File: src/rtl/datapath_seq_pkg.sv
// datapath_seq_pkg: shared types for the sequenced datapath.
//   cmd_kind_t : command kinds (MOVI/MOVR/ALU/CMP/LDM/LDPC, 6/7 reserved)
//   aluop_t    : ALU operations
//   shift_t    : one-bit B-operand shifts
//   state_t    : micro-sequencer states (S_RDAB used only with dual read ports)
//   ctrl_t     : control fields latched at command accept
//   ST_*       : bit positions inside status = {V,N,Z}
package datapath_seq_pkg;

    typedef enum logic [2:0] {
        K_MOVI = 3'd0, K_MOVR = 3'd1, K_ALU  = 3'd2, K_CMP  = 3'd3,
        K_LDM  = 3'd4, K_LDPC = 3'd5, K_RSV6 = 3'd6, K_RSV7 = 3'd7
    } cmd_kind_t;

    typedef enum logic [1:0] {OP_ADD, OP_SUB, OP_AND, OP_MVN} aluop_t;

    typedef enum logic [1:0] {SH_NONE, SH_LSL1, SH_LSR1, SH_ASR1} shift_t;

    typedef enum logic [2:0] {S_IDLE, S_RDA, S_RDB, S_RDAB, S_EXEC, S_WB} state_t;

    typedef struct packed {
        cmd_kind_t kind;
        aluop_t    aluop;
        shift_t    shift;
        logic      bsel;
    } ctrl_t;

    localparam int ST_Z = 0;
    localparam int ST_N = 1;
    localparam int ST_V = 2;

endpackage

File: src/rtl/dp_regfile.sv
// dp_regfile: NREG x DW register file, one write port, NRP read ports
// (1 or 2) and a debug read port. All reads are combinational.
//   clk, reset_n   : clock, async active-low reset (clears every entry)
//   we/waddr/wdata : write port, takes effect at the rising edge
//   raddr/rdata    : NRP packed read ports
//   dbg_raddr/dbg_rdata : debug read port
module dp_regfile #(
    parameter int DW   = 16,
    parameter int NREG = 8,
    parameter int NRP  = 1,
    parameter int RW   = $clog2(NREG)
) (
    input  logic                     clk,
    input  logic                     reset_n,
    input  logic                     we,
    input  logic [RW-1:0]            waddr,
    input  logic [DW-1:0]            wdata,
    input  logic [NRP-1:0][RW-1:0]   raddr,
    output logic [NRP-1:0][DW-1:0]   rdata,
    input  logic [RW-1:0]            dbg_raddr,
    output logic [DW-1:0]            dbg_rdata
);

    logic [NREG-1:0][DW-1:0] mem;

    always_ff @(posedge clk or negedge reset_n) begin
        if (!reset_n)  mem <= '0;
        else if (we)   mem[waddr] <= wdata;
    end

    for (genvar p = 0; p < NRP; p++) begin : g_rd
        assign rdata[p] = mem[raddr[p]];
    end

    assign dbg_rdata = mem[dbg_raddr];

endmodule

File: src/rtl/datapath_seq.sv
// datapath_seq: register file + A/B/C registers + shifter + ALU + status,
// driven by an internal micro-sequencer. One accepted command runs a whole
// instruction (read, execute, writeback).
//   clk, reset_n        : clock, async active-low reset (aborts any command)
//   cmd_valid/cmd_ready : command handshake, ready only in IDLE
//   cmd_kind/aluop/shift/rd/rn/rm/bsel, sximm8, sximm5 : latched at accept
//   mdata, PC           : sampled during the WB cycle
//   datapath_out        : C register
//   status              : {V,N,Z}, updated in EXEC of ALU/CMP only
//   done                : one-cycle pulse in the final cycle of a command
//   dbg_rnum/dbg_rdata  : combinational debug read of the register file
// Build option: DATAPATH_SEQ_DUALREAD_EN gives the register file two read
// ports and merges RDA/RDB into RDAB (ALU 3 cycles, CMP 2 cycles).
module datapath_seq
    import datapath_seq_pkg::*;
#(
    parameter int DW   = 16,
    parameter int NREG = 8,
    parameter int PCW  = 8,
    parameter int RW   = $clog2(NREG)
) (
    input  logic           clk,
    input  logic           reset_n,
    input  logic           cmd_valid,
    output logic           cmd_ready,
    input  logic [2:0]     cmd_kind,
    input  logic [1:0]     cmd_aluop,
    input  logic [1:0]     cmd_shift,
    input  logic [RW-1:0]  cmd_rd,
    input  logic [RW-1:0]  cmd_rn,
    input  logic [RW-1:0]  cmd_rm,
    input  logic           cmd_bsel,
    input  logic [DW-1:0]  sximm8,
    input  logic [DW-1:0]  sximm5,
    input  logic [DW-1:0]  mdata,
    input  logic [PCW-1:0] PC,
    output logic [DW-1:0]  datapath_out,
    output logic [2:0]     status,
    output logic           done,
    input  logic [RW-1:0]  dbg_rnum,
    output logic [DW-1:0]  dbg_rdata
);

`ifdef DATAPATH_SEQ_DUALREAD_EN
    localparam int NRP = 2;
`else
    localparam int NRP = 1;
`endif

    state_t                  state;
    ctrl_t                   ctl;
    logic [RW-1:0]           rd, rn, rm;
    logic [DW-1:0]           imm8, imm5, a_q, b_q, c_q;
    logic [2:0]              st_q;
    logic                    done_q;

    logic [NRP-1:0][RW-1:0]  raddr;
    logic [NRP-1:0][DW-1:0]  rdata;
    logic [DW-1:0]           rd_a, rd_b, wdata;
    logic [DW-1:0]           b_sh, ain, bin, res;
    aluop_t                  op;
    logic                    vflag;

`ifdef DATAPATH_SEQ_DUALREAD_EN
    assign raddr[0] = rn;
    assign raddr[1] = rm;
    assign rd_a     = rdata[0];
    assign rd_b     = rdata[1];
`else
    // Single port is time-shared: Rn during RDA, Rm otherwise.
    assign raddr[0] = (state == S_RDA) ? rn : rm;
    assign rd_a     = rdata[0];
    assign rd_b     = rdata[0];
`endif

    dp_regfile #(.DW(DW), .NREG(NREG), .NRP(NRP), .RW(RW)) u_rf (
        .clk       (clk),
        .reset_n   (reset_n),
        .we        (state == S_WB),
        .waddr     (rd),
        .wdata     (wdata),
        .raddr     (raddr),
        .rdata     (rdata),
        .dbg_raddr (dbg_rnum),
        .dbg_rdata (dbg_rdata)
    );

    // Shifter + ALU. MOVR reuses the adder as 0 + Bin.
    always_comb begin
        b_sh = b_q;
        case (ctl.shift)
            SH_LSL1: b_sh = {b_q[DW-2:0], 1'b0};
            SH_LSR1: b_sh = {1'b0, b_q[DW-1:1]};
            SH_ASR1: b_sh = {b_q[DW-1], b_q[DW-1:1]};
            default: b_sh = b_q;
        endcase
        bin   = ctl.bsel ? imm5 : b_sh;
        ain   = (ctl.kind == K_MOVR) ? '0 : a_q;
        op    = (ctl.kind == K_MOVR) ? OP_ADD : ctl.aluop;
        res   = '0;
        vflag = 1'b0;
        case (op)
            OP_ADD: begin
                res   = ain + bin;
                vflag = (ain[DW-1] == bin[DW-1]) && (res[DW-1] != ain[DW-1]);
            end
            OP_SUB: begin
                res   = ain + ~bin + {{(DW-1){1'b0}}, 1'b1};
                vflag = (ain[DW-1] != bin[DW-1]) && (res[DW-1] != ain[DW-1]);
            end
            OP_AND:  res = ain & bin;
            default: res = ~bin;
        endcase
    end

    always_comb begin
        case (ctl.kind)
            K_MOVI:  wdata = imm8;
            K_LDM:   wdata = mdata;
            K_LDPC:  wdata = DW'(PC);
            default: wdata = c_q;
        endcase
    end

    // done is registered: it is set on the edge entering the final cycle.
    always_ff @(posedge clk or negedge reset_n) begin
        if (!reset_n) begin
            state  <= S_IDLE;
            ctl    <= '0;
            rd     <= '0;
            rn     <= '0;
            rm     <= '0;
            imm8   <= '0;
            imm5   <= '0;
            a_q    <= '0;
            b_q    <= '0;
            c_q    <= '0;
            st_q   <= '0;
            done_q <= 1'b0;
        end else begin
            done_q <= 1'b0;
            case (state)
                S_IDLE: if (cmd_valid) begin
                    ctl  <= '{kind:  cmd_kind_t'(cmd_kind), aluop: aluop_t'(cmd_aluop),
                              shift: shift_t'(cmd_shift),   bsel:  cmd_bsel};
                    rd   <= cmd_rd;
                    rn   <= cmd_rn;
                    rm   <= cmd_rm;
                    imm8 <= sximm8;
                    imm5 <= sximm5;
                    case (cmd_kind_t'(cmd_kind))
                        K_MOVI, K_LDM, K_LDPC: begin
                            state  <= S_WB;
                            done_q <= 1'b1;
                        end
                        K_MOVR: state <= S_RDB;
`ifdef DATAPATH_SEQ_DUALREAD_EN
                        K_ALU, K_CMP: state <= S_RDAB;
`else
                        K_ALU, K_CMP: state <= S_RDA;
`endif
                        default: done_q <= 1'b1;   // reserved: acknowledge only
                    endcase
                end
                S_RDA: begin
                    a_q   <= rd_a;
                    state <= S_RDB;
                end
                S_RDB: begin
                    b_q    <= rd_b;
                    state  <= S_EXEC;
                    done_q <= (ctl.kind == K_CMP);
                end
                S_RDAB: begin
                    a_q    <= rd_a;
                    b_q    <= rd_b;
                    state  <= S_EXEC;
                    done_q <= (ctl.kind == K_CMP);
                end
                S_EXEC: begin
                    c_q <= res;
                    if (ctl.kind == K_ALU || ctl.kind == K_CMP)
                        st_q <= {vflag, res[DW-1], res == '0};
                    if (ctl.kind == K_CMP) begin
                        state <= S_IDLE;
                    end else begin
                        state  <= S_WB;
                        done_q <= 1'b1;
                    end
                end
                default: state <= S_IDLE;   // S_WB: write happens on this edge
            endcase
        end
    end

    assign cmd_ready    = (state == S_IDLE);
    assign datapath_out = c_q;
    assign status       = st_q;
    assign done         = done_q;

endmodule

File: config.mk
export PLATFORM = ihp-sg13g2
export DESIGN_NAME = datapath_seq
export DESIGN_NICKNAME = d
export VERILOG_FILES = /design/src/rtl/datapath_seq_pkg.sv /design/src/rtl/dp_regfile.sv /design/src/rtl/datapath_seq.sv
export SDC_FILE = /design/constraint.sdc
export NUM_CORES = 1
export LEC_CHECK = 0
export BUFFER_PORTS_ARGS = -buffer_cell sg13g2_buf_4
export CORE_ASPECT_RATIO = 0.6
export CORE_MARGIN = 25
export CORE_UTILIZATION = 45
export DETAILED_ROUTE_END_ITERATION = 8
export GPL_TIMING_DRIVEN = 0
export PLACE_DENSITY = 0.63
export SYNTH_ARGS = -nofsm -noshare
export SYNTH_HDL_FRONTEND = slang
export SYNTH_SLANG_ARGS = --single-unit
export TNS_END_PERCENT = 10
File: constraint.sdc
create_clock -name clk -period 3.4 [get_ports clk]
set_input_delay 0.68 -clock clk [delete_from_list [all_inputs] [get_ports clk]]
set_output_delay 0.68 -clock clk [all_outputs]
set_load 0.03 [all_outputs]
After elaboration in Yosys (flattened, before gate mapping)
Index checks and enable logic that the tools add are counted.

storage, ports and cells
  memories = 0
  flip-flop bits (word level) = 232
  input port bits = 79
  bits in writable memories = 0
  bits in latches = 0
  bits in read-only memories = 0
  logic and storage cells = 98

cells by class
  reductions and logical operators = 17
  add/sub/neg operators = 3
  shift operators = 0
  muxes and demuxes = 23
  $mul = 0
  $lt $le $gt $ge = 4
  eq/ne operators = 26
  bitwise gates (word level) = 2
  div/mod/pow operators = 0

operator list
  cell                   number
  $pmux 16 s3            3
  $bwmux 128             1
  $bmux 16 s3            2
  $mux 16                5
  $demux 16 s3           1
  $add 16x16->16         2
  $eq 3x2->1 const B     6
  $eq 3x3->1 const B     6
  $add 16x1->16 const B  1
  $and 16x16->16         1
  $logic_not 16->1       1
  $not 16->16            1
  $lt 3x4->1 const B     3
  $pmux 3 s4             1
  $eq 3x1->1 const B     3
  $logic_not 3->1        3
  $mux 3                 3
  $pmux 3 s3             1
  $eq 2x2->1 const B     3
  $reduce_and 2->1       3
  $reduce_or 2->1        3
  $reduce_or 3->1        2
  $eq 2x1->1 const B     2
  $ne 4x1->1 const B     1
  11 further kinds       17

Depth between registers and ports, before layout
Gate-level depths: netlist (run 1).

  word-level depth = 9
  gate-level depth with buffers = 22
  mapped depth without buffers = 14

Modules after synthesis
Synthesis (run 1) repeated with hierarchy kept, for this count alone.

second synthesis, totals
  cells, all modules = 1400
  area, all modules = 26850.4 µm²

by module, submodules not included
  module        area an instance (µm²)  instances  sequential area each (µm²)  cells an instance
  datapath_seq  14320.2                 1          5094.8                      982
  dp_regfile    12530.2                 1          6270.6                      418

Worst setup path after synthesis (run 1)
OpenSTA, ideal clock, no wires.

  path type = register to register
  start = register ctl[1] (netlist name)
  end = register st_q[0] (netlist: status[0])
  data arrival time = 2.372 ns
  period minus slack after synthesis = 2.501 ns
  library setup time = 0.130 ns
  data required time = 3.270 ns
  slack = 0.899 ns
  stages on the path, launching flop included = 20
  cell sequence = dfrbpq_1 buf_16 mux2_1 a221oi_1 buf_8 and3_2 buf_8 nor4_1 a221oi_1 buf_2 nand3_1 buf_2 a221oi_1 nor2_1 xnor2_1 mux2_1 nand4_1 a221oi_1 nand4_1 o21ai_1

between the ends
  word-level cells in the longest chain between the ends = 8

RTL lines
  what                                      RTL line                                  source
  from (decl)                               datapath_seq.sv:51                        ctrl_t ctl;
  from (signal assigned)                    datapath_seq.sv:144                       ctl <= '{kind: cmd_kind_t'(cmd_kind), aluop: aluop_t'(cmd_aluop),
  $eq 2x2->1 or $eq 2x1->1 (tied branches)  datapath_seq.sv:91                        case (ctl.shift)
  $pmux 16 s3 *                             datapath_seq.sv:91
  $mux 16 *                                 datapath_seq.sv:97                        bin = ctl.bsel ? imm5 : b_sh;
  $not 16->16                               datapath_seq.sv:108, datapath_seq.sv:112
  $add 16x16->16                            datapath_seq.sv:108                       res = ain + ~bin + {{(DW-1){1'b0}}, 1'b1};
  $add 16x1->16                             datapath_seq.sv:108
  $pmux 16 s3 *                             datapath_seq.sv:102                       case (op)
  $logic_not 16->1 *                        datapath_seq.sv:183                       st_q <= {vflag, res[DW-1], res == '0};
  to (signal assigned)                      datapath_seq.sv:183
  to (decl)                                 datapath_seq.sv:54                        logic [2:0] st_q;

Mark *: on every way between the ends. The rest lies on a longest branch, timed or not.
A chain may end at the register's enable or synchronous reset.

Worst setup path in the final report (run 1)
  start = register ctl[0] (netlist name)
  end = register st_q[0] (netlist: status[0])

between the ends
  word-level cells in the longest chain between the ends = 6

RTL lines
  what                RTL line
  $mux 16 *           datapath_seq.sv:97
  $not 16->16         datapath_seq.sv:108, datapath_seq.sv:112
  $add 16x16->16      datapath_seq.sv:108
  $add 16x1->16       datapath_seq.sv:108
  $pmux 16 s3 *       datapath_seq.sv:102
  $logic_not 16->1 *  datapath_seq.sv:183

Marked as above.

==> impl_metrics.toml, run 1 <==
[global_route]
track_usage_pct = 12.4
first_global_vias = 14800
grt_max_degree = 9
antenna_found_initial = 0
grt_pass1_wl_um = 123000
grt_overflow_total = 0

[clock_tree]
cts.reportedPaths.clkPinSlew_ns = 0.03
cts_max_path_buffers = 3
worstSkewPairLatency_ns = 0.27
clock_sinks = 232
cts_root_buf = "buf_16"
cts_made_buffers = 38
cts_tree = "built"
htreeDepth = 3
post_cts_hold_buffer_count = 0

[flow_run]
cap_violations = 0

[sta]
fin_skew_ns = 0.00713
finalHoldViolations = 0
drv_slew = 0
worst_hold_slack_ns = 0.294
layout_setup_ws_ns = -0.134
relSlewSlack_pct = 76.2
timing.fmax_ghz = 0.283
rsz0062_at_grt = "true"
setup_viol = 1
period_share_pct = 104
tns_ns = -0.134
fanout_violations = 0
tightest_slew_ns = 0.597
period_needed_ns = 3.53

[placement]
numPortBuffers = 112
place.gp.congestion = 0.559
dp.cells = 1900
dpl.hpwl_um = 70700
placed_area_sq_um = 30100

[floorplanning]
fp.dieW_um = 369
io_pins = 116
die_area_sq_um = 89100
core_sq_um = 60100
die_h_um = 241
initial_core_util_pct = 45.7
rows = 50
taps = 0

[final_layout]
diodes = 0
final_common_cell = "buf_1"
nets = 2035
area_delta_synth_final_pct = 17.3
finalNonFillerCells = 1957
final_cell_mix = "buf_1, dfrbpq_1, o21ai_1, nand2_1, mux2_1"
stdcell_area_sq_um = 32200
drive_gt1_share_pct = 13.7
fill_cells = 3334

[status]
violations = "negative setup slack"
outcome = "finished with violations"

[hold_path]
hold_path.class = "flip-flop to flip-flop"

[logic_synthesis]
synth_top_area_share_pct = 41.4
synth.distinct_cells = 39
yosysWarnings = 1
syn_inst = 1647
syn_area_sq_um = 27500
ys_ff_latch = 232
synth_flop_cell = "dfrbpq_1"
yosys-top-cells-area = "dfrbpq_1, mux2_1, mux4_1, o21ai_1, nand2_1"
syn-num-nets = 1726
yosysTopAreaCell = "dfrbpq_1"
yosysSeqAreaShare_pct = 41.4
syn-mean-instance-area_sq_um = 16.7

[worst_setup_path]
crit_path_end_kind = "flip-flop"
slowest_stage = "o21ai_1"
path_buf_inv = 8
crit_chain = "buf_8 > inv_1 > a221oi_1 > buf_8 > buf_4 > and3_2 > buf_8 > nor4_1 > a221oi_1 > buf_2 > nand3_1 > buf_2 > a22oi_1 > buf_2 > a21o_1 > a22oi_1 > o21ai_1 > nand3_1 > nor4_2 > nand4_1 > o21ai_1"
cpPeakStageDelay_ns = 0.40
start_kind = "flip-flop"
crit_type = "flip-flop to flip-flop"
cp.arrival_ns = 3.67
critical_path.max_fanout = 8
critPathTopFamily = "compound AO/OA/AOI/OAI gates"
cp.required_ns = 3.53

[routing]
wl_per_cell_um = 44.4
wl_metal4_um = 4200
wl_metal3_um = 46500
first_pass_iters = 5
vias = 14200
via_per_inst = 7.28
metal2_length_um = 32600
antenna_left = 0
drt_wl_total_um = 86900
drt_iter0_markers = 1040
drc = 0
-- Yosys cell counts, types with 2 or more instances --
library cell / count
dfrbpq_1: 232
o21ai_1: 226
nand2_1: 221
buf_1: 147
mux2_1: 147
nor2_1: 92
mux4_1: 67
a21oi_1: 56
nand3_1: 48
a22oi_1: 44
buf_2: 41
a221oi_1: 38
inv_1: 34
nand2b_1: 33
nand4_1: 28
nor3_1: 28
nor2b_1: 23
a21o_1: 17
and2_1: 16
nor4_1: 14
xnor2_1: 14
and3_1: 11
buf_8: 10
buf_4: 9
nor2_2: 9
or2_1: 7
or4_1: 7
nand3b_1: 6
or3_1: 5
and4_1: 3
nor3_2: 3
a21oi_2: 2
nor4_2: 2
xor2_1: 2
-- logic make-up (layout without fill, tap and decap cells) --
logic type                Yosys count  count (layout)  share of synthesized area [%]
xor gates and xnor gates           16              16                          0.845
and+or+nand+nor                   559             559                           17.4
AOI/OAI and AO/OA                 383             383                           13.9
buffers and inverters             243             553                           7.43
DFF                               232             232                           41.4
muxes                             214             214                           19.0
-- final timing paths --
kind                                                from                  endpoint  slack [ns]  cells past startpoint
worst min register to register  u_rf.mem[99]$_DFFE_PN0P_  u_rf.mem[99]$_DFFE_PN0P_        0.29                      2
worst min-delay path            u_rf.mem[99]$_DFFE_PN0P_  u_rf.mem[99]$_DFFE_PN0P_        0.29                      2
worst max register to register        ctl[0]$_DFFE_PN0P_     status[0]$_DFFE_PN0P_       -0.13                     21
worst max-delay path                  ctl[0]$_DFFE_PN0P_     status[0]$_DFFE_PN0P_       -0.13                     21
min in group asynchronous                        reset_n       a_q[10]$_DFFE_PN0P_        1.08                      3
max in group asynchronous                        reset_n     status[1]$_DFFE_PN0P_        1.47                      6
-- final cells by class --
type / instances / area [sq um] / share of cell area, %
multi-input combinational: 1172 / 14100 / 43.8
sequential: 232 / 11400 / 35.3
timing repair buffer: 269 / 2830 / 8.79
clock buffer: 41 / 1860 / 5.77
buffer: 208 / 1850 / 5.75
inverter: 35 / 192 / 0.597
-- per-layer routing --
layer | vias up | track usage (%) | share of wire, %
Metal5 | - | 1.61 | 4.1
Metal1 | 6741 | - | -
Metal4 | 96 | 0.459 | 4.8
Metal2 | 6730 | 22.4 | 38
Metal3 | 677 | 24.7 | 54
-- sequential cells by signal, summed over array words and instances (netlist names), 8 cells and up --
signal	cells
a_q	16
u_rf.mem	128
b_q	16
ctl	8
imm8	16
imm5	16
datapath_out	16
-- repair_timing --
action,in CTS,in global routing
endpoints found under the setup margin,3,5
resized for setup,9,24
setup buffers,5,11
pin swaps,7,14
-- worst min-delay path, stage by stage, from the launching register on --
cell and delay (ns):
dfrbpq_1 0.18, nand2_1 0.04, o21ai_1 0.04
-- per-stage QoR --
step | setup slack [ns] | util [%]
2_1_floorplan | 0.899 | -
3_3_place_gp | 0.103 | 48.4
3_5_place_dp | -0.267 | 50.1
4_1_cts | 0.00975 | 53.3
5_1_grt | -0.0314 | 53.6
6_report | -0.134 | 53.6
Power of run 1 is not shown: default switching activity piles up to over one toggle a cycle in this logic, so the estimate is an artifact.
==> inputs of run 2 (changes only) <==
TNS_END_PERCENT = unset   (was 10)
==> run 2 against run 1 <==
Effect of this change:
- maximum frequency barely moved
- highest routed layer unchanged
- hold slack hardly changed
- final area rose by 0.21%
- clock-buffer cell count is the same
- the run still ends with negative setup slack unresolved
- non-clock buffer count grew 8
- sequential cell count stayed put
- register-to-register slack hardly changed
==> impl_metrics.toml, run 2 (same netlist as run 1, synthesis figures left out) <==
[final_layout]
final_cell_mix = "buf_1, dfrbpq_1, o21ai_1, nand2_1, mux2_1"
nets = 2043
largest_register_ffs = 128
area_delta_synth_final_pct = 17.5
stdcell_area_sq_um = 32300
final_common_cell = "buf_1"
top_register = "u_rf.mem"
diodes = 0
drive_gt1_share_pct = 13.8

[floorplanning]
rows = 50
initial_core_util_pct = 45.7
core_sq_um = 60100
die_area_sq_um = 89100
io_pins = 116
die_h_um = 241
fp.dieW_um = 369
taps = 0

[global_route]
metal4_usage_pct = 0.459
metal3_usage_pct = 24.7
grt_pass1_wl_um = 123000
grt_use_metal2_pct = 22.4
top_usage_layer = "Metal3"
antenna_found_initial = 0
grt_overflow_total = 0
track_usage_pct = 12.4
grt_max_degree = 9
first_global_vias = 14800

[worst_setup_path]
crit_path_end_kind = "flip-flop"
crit_type = "flip-flop to flip-flop"
crit_chain = "buf_8 > inv_1 > a221oi_1 > buf_8 > buf_4 > and3_2 > buf_8 > nor4_1 > a221oi_1 > buf_2 > nand3_1 > buf_2 > a22oi_1 > buf_2 > a21o_1 > a22oi_1 > o21ai_1 > nand3_1 > nor4_2 > nand4_1 > o21ai_1"
reg2reg_slack_ns = -0.13
rr_worst_depth = 21
r2r_end = "status[0]$_DFFE_PN0P_"
crit_path_start = "ctl[0]$_DFFE_PN0P_"
slowest_stage = "o21ai_1"
cpPeakStageDelay_ns = 0.40
cp.arrival_ns = 3.66
worst_r2r_startpoint = "ctl[0]$_DFFE_PN0P_"
cp.required_ns = 3.53
endpoint = "status[0]$_DFFE_PN0P_"
critical_path.max_fanout = 8
start_kind = "flip-flop"

[routing]
vias = 14400
drt_iter0_markers = 994
antenna_left = 0
first_pass_iters = 5
drc = 0
drt_wl_total_um = 87100
via_per_inst = 7.34
wl_per_cell_um = 44.3

[sta]
relSlewSlack_pct = 76.0
timing.fmax_ghz = 0.283
drv_slew = 0
fanout_violations = 0
fin_skew_ns = 0.00650
layout_setup_ws_ns = -0.132
period_share_pct = 104
setup_viol = 1
finalHoldViolations = 0
period_needed_ns = 3.53
tightest_slew_ns = 0.602

[placement]
dpl.hpwl_um = 70700
placed_area_sq_um = 30100
place.gp.congestion = 0.559
numPortBuffers = 112

[clock_tree]
cts_made_buffers = 38
post_cts_hold_buffer_count = 0
htreeDepth = 3
cts_root_buf = "buf_16"
cts_max_path_buffers = 3
worstSkewPairLatency_ns = 0.27
clock_sinks = 232
cts_tree = "built"
cts.reportedPaths.clkPinSlew_ns = 0.03

[status]
outcome = "finished with violations"
violations = "negative setup slack"

[flow_run]
cap_violations = 0

[hold_path]
hold_path.class = "flip-flop to flip-flop"
[run 2: cell types whose count changed in the layout (fill, tap and decap cells not counted)]
cell	before	now
buf_2	60	63
buf_4	126	127
buf_1	280	284
nor2_1	89	90
nor2_2	12	11
[run 2: layer usage]
layer,share of wire (%),vias up,wire length [um]
Metal1,-,6750,-
Metal2,38,6841,32700
Metal3,54,725,46600
Metal4,4.8,107,4200
Metal5,4.1,-,3550
[run 2: final cells by class]
| cell class | count | area (sq um) |
|---|---|---|
| Buffer | 208 | 1850 |
| Clock buffer | 41 | 1860 |
| Fill cell | 3327 | 27800 |
| Inverter | 35 | 192 |
| Multi-Input combinational cell | 1172 | 14100 |
| Sequential cell | 232 | 11400 |
| Timing Repair Buffer | 277 | 2900 |
[run 2: critical path, delay by kind of cell (launching register included)]
kind / cells / cell delay, ns
and+or+nand+nor: 6 / 0.92
AOI/OAI and AO/OA: 7 / 1.25
DFF: 1 / 0.22
buffers and inverters: 8 / 1.04
[run 2: what timing repair did]
item,4_1_cts,5_1_grt
setup endpoints to repair,3,5
gates resized for setup,9,24
pin swaps,7,16
setup buffers,5,19
[run 2: per-stage QoR]
step                      setup TNS [ns]  instances  utilization [%]  hold slack [ns]  worst slack, ns
after detailed placement          -0.439       1900             50.1            0.288           -0.267
after global routing            -0.00866       1965             53.7            0.307         -0.00866
after CTS                              0       1946             53.3            0.295          0.00975
after floorplan                        0       1647                -            0.272            0.899
after global placement                 0       1759             48.4            0.282            0.103
final                             -0.132       1965             53.7            0.294           -0.132
[run 2: worst min-delay path by stage]
stage	startpoint	endpoint	slack, ns	cells past startpoint
after global placement	status[0]$_DFFE_PN0P_	status[0]$_DFFE_PN0P_	0.28	2
final	u_rf.mem[99]$_DFFE_PN0P_	u_rf.mem[99]$_DFFE_PN0P_	0.29	2
after floorplan	u_rf.mem[64]$_DFFE_PN0P_	u_rf.mem[64]$_DFFE_PN0P_	0.27	2
after global routing	status[0]$_DFFE_PN0P_	status[0]$_DFFE_PN0P_	0.31	2
after detailed placement	u_rf.mem[100]$_DFFE_PN0P_	u_rf.mem[100]$_DFFE_PN0P_	0.29	2
after CTS	u_rf.mem[100]$_DFFE_PN0P_	u_rf.mem[100]$_DFFE_PN0P_	0.29	2
Power of run 2 is left out for the same reason.
==> inputs of run 3 (changes only) <==
CELL_PAD_IN_SITES_DETAIL_PLACEMENT = 1   (was unset)
CELL_PAD_IN_SITES_GLOBAL_PLACEMENT = 2   (was unset)
CORE_MARGIN = 20   (was 25)
CORE_UTILIZATION = 42   (was 45)
PLACE_DENSITY = 0.83   (was 0.63)
TNS_END_PERCENT = 30   (was unset)
==> run 3 against run 2 <==
Effect of this change:
- the flow now finishes without violations
- utilization is 2.8 points lower
- die area is 1.0% lower
- non-clock buffer count is 1 lower
- via count is 0.48% lower
- critical path depth stayed put
- final area is 0.13% higher
- clock skew is 0.00074 ns higher
- hold slack better by 0.0040 ns
- critical endpoint unchanged
- final cell count hardly changed
- worst setup slack better by 0.22 ns
- clock-buffer cell count stayed put
- sequential share of layout area is 0.053 points lower
==> impl_metrics.toml, run 3 (same netlist as run 1, synthesis figures left out) <==
[status]
outcome = "finished, final reports clean"

[final_layout]
area_delta_synth_final_pct = 17.7
top_register = "u_rf.mem"
final_cell_mix = "buf_1, dfrbpq_1, o21ai_1, nand2_1, mux2_1"
final_common_cell = "buf_1"
nets = 2042
diodes = 0
largest_register_ffs = 128
drive_gt1_share_pct = 13.7
stdcell_area_sq_um = 32300

[clock_tree]
cts_made_buffers = 38
htreeDepth = 3
cts_max_path_buffers = 3
cts_tree = "built"
cts.reportedPaths.clkPinSlew_ns = 0.03
clock_sinks = 232
cts_root_buf = "buf_16"
worstSkewPairLatency_ns = 0.26

[sta]
rsz0062_at_grt = "true"
period_share_pct = 97.3
finalHoldViolations = 0
fanout_violations = 0
relSlewSlack_pct = 75.6
setup_viol = 0
tightest_slew_ns = 0.611
period_needed_ns = 3.31
drv_slew = 0
timing.fmax_ghz = 0.302
fin_skew_ns = 0.00724

[global_route]
metal3_usage_pct = 27.3
grt_max_degree = 9
metal4_usage_pct = 0.133
grt_pass1_wl_um = 132000
first_global_vias = 14900
top_usage_layer = "Metal3"
grt_overflow_total = 0
grt_use_metal2_pct = 25.8
track_usage_pct = 13.5
antenna_found_initial = 0

[floorplanning]
core_sq_um = 63600
fp.dieW_um = 370
rows = 51
die_area_sq_um = 88200
taps = 0
io_pins = 116
initial_core_util_pct = 43.2
die_h_um = 238

[placement]
place.gp.congestion = 0.530
placed_area_sq_um = 30100
dpl.hpwl_um = 76900
numPortBuffers = 112

[worst_setup_path]
cp.arrival_ns = 3.43
crit_path_end_kind = "flip-flop"
start_kind = "flip-flop"
cp.required_ns = 3.53
crit_path_start = "ctl[1]$_DFFE_PN0P_"
path_buf_inv = 7
cpPeakStageDelay_ns = 0.28
critical_path.max_fanout = 8
crit_chain = "buf_16 > mux2_1 > a221oi_1 > buf_8 > buf_8 > and3_2 > buf_8 > nor4_1 > a221oi_1 > buf_2 > nand3_1 > buf_2 > a221oi_1 > buf_2 > nor2_2 > nand3b_1 > a21oi_2 > or4_1 > nor4_2 > nand4_1 > o21ai_1"
worst_r2r_startpoint = "ctl[1]$_DFFE_PN0P_"
slowest_stage = "or4_1"
crit_type = "flip-flop to flip-flop"
critPathTopFamily = "simple AND/OR/NAND/NOR gates"

[hold_path]
hp-start = "u_rf.mem[1]$_DFFE_PN0P_"
hold_path.class = "flip-flop to flip-flop"

[routing]
drt_wl_total_um = 94500
drc = 0
antenna_left = 0
first_pass_iters = 4
drt_iter0_markers = 936
via_per_inst = 7.31
wl_per_cell_um = 48.1
vias = 14400

[flow_run]
cap_violations = 0
==> run 3: cell types whose count changed in the layout (fill, tap and decap cells not counted), moves of 2 or more <==
cell / before / now
buf_1: 284 / 288
buf_2: 63 / 53
buf_8: 10 / 14
inv_1: 34 / 32
inv_2: 1 / 3
nor4_1: 11 / 13
nor4_2: 5 / 3
==> run 3: worst paths after layout <==
kind / endpoint / slack (ns) / depth (start not counted)
setup / recovery: status[0]$_DFFE_PN0P_ / 0.09 / 21
hold / removal: u_rf.mem[1]$_DFFE_PN0P_ / 0.30 / 2
setup reg to reg: status[0]$_DFFE_PN0P_ / 0.09 / 21
hold reg to reg: u_rf.mem[1]$_DFFE_PN0P_ / 0.30 / 2
max in group asynchronous: imm5[1]$_DFFE_PN0P_ / 1.54 / 6
min in group asynchronous: imm5[13]$_DFFE_PN0P_ / 1.02 / 3
==> run 3: through the flow <==
step                worst slack, ns  util, %  TNS (ns)  hold WS, ns  instances
global placement             0.0538     45.8         0        0.285       1759
floorplan                     0.899        -         0        0.272       1647
global route                 -0.109     50.9    -0.152        0.306       1964
finish                       0.0917     50.9         0        0.298       1964
CTS                         0.00145     50.4         0        0.297       1944
detailed placement           -0.655     47.4     -1.90        0.289       1900
==> run 3: worst min-delay path: stages, from the launching register on <==
cell and delay, ns:
dfrbpq_1 0.18, nand2_1 0.04, o21ai_1 0.04
==> run 3: metal layers <==
metal | share of wire [%] | vias to the layer above | wire length, um
Metal1 | - | 6750 | -
Metal2 | 42 | 7160 | 39200
Metal3 | 55 | 413 | 51700
Metal4 | 2.6 | 31 | 2490
Metal5 | 1.2 | - | 1090
==> run 3: cell type report <==
type / instances / area [sq um]
Buffer: 208 / 1880
Fill cell: 4159 / 31200
Sequential cell: 232 / 11400
Inverter: 35 / 196
Multi-Input combinational cell: 1172 / 14100
Clock buffer: 41 / 1860
Timing Repair Buffer: 276 / 2920
==> run 3: repair_timing <==
| action | 4_1_cts | 5_1_grt |
|---|---|---|
| resized for setup | 17 | 28 |
| setup buffers | 3 | 20 |
| hold buffers | 0 | 0 |
| setup endpoints to repair | 8 | 6 |
| pin swaps | 6 | 24 |
Power of run 3 is left out for the same reason.
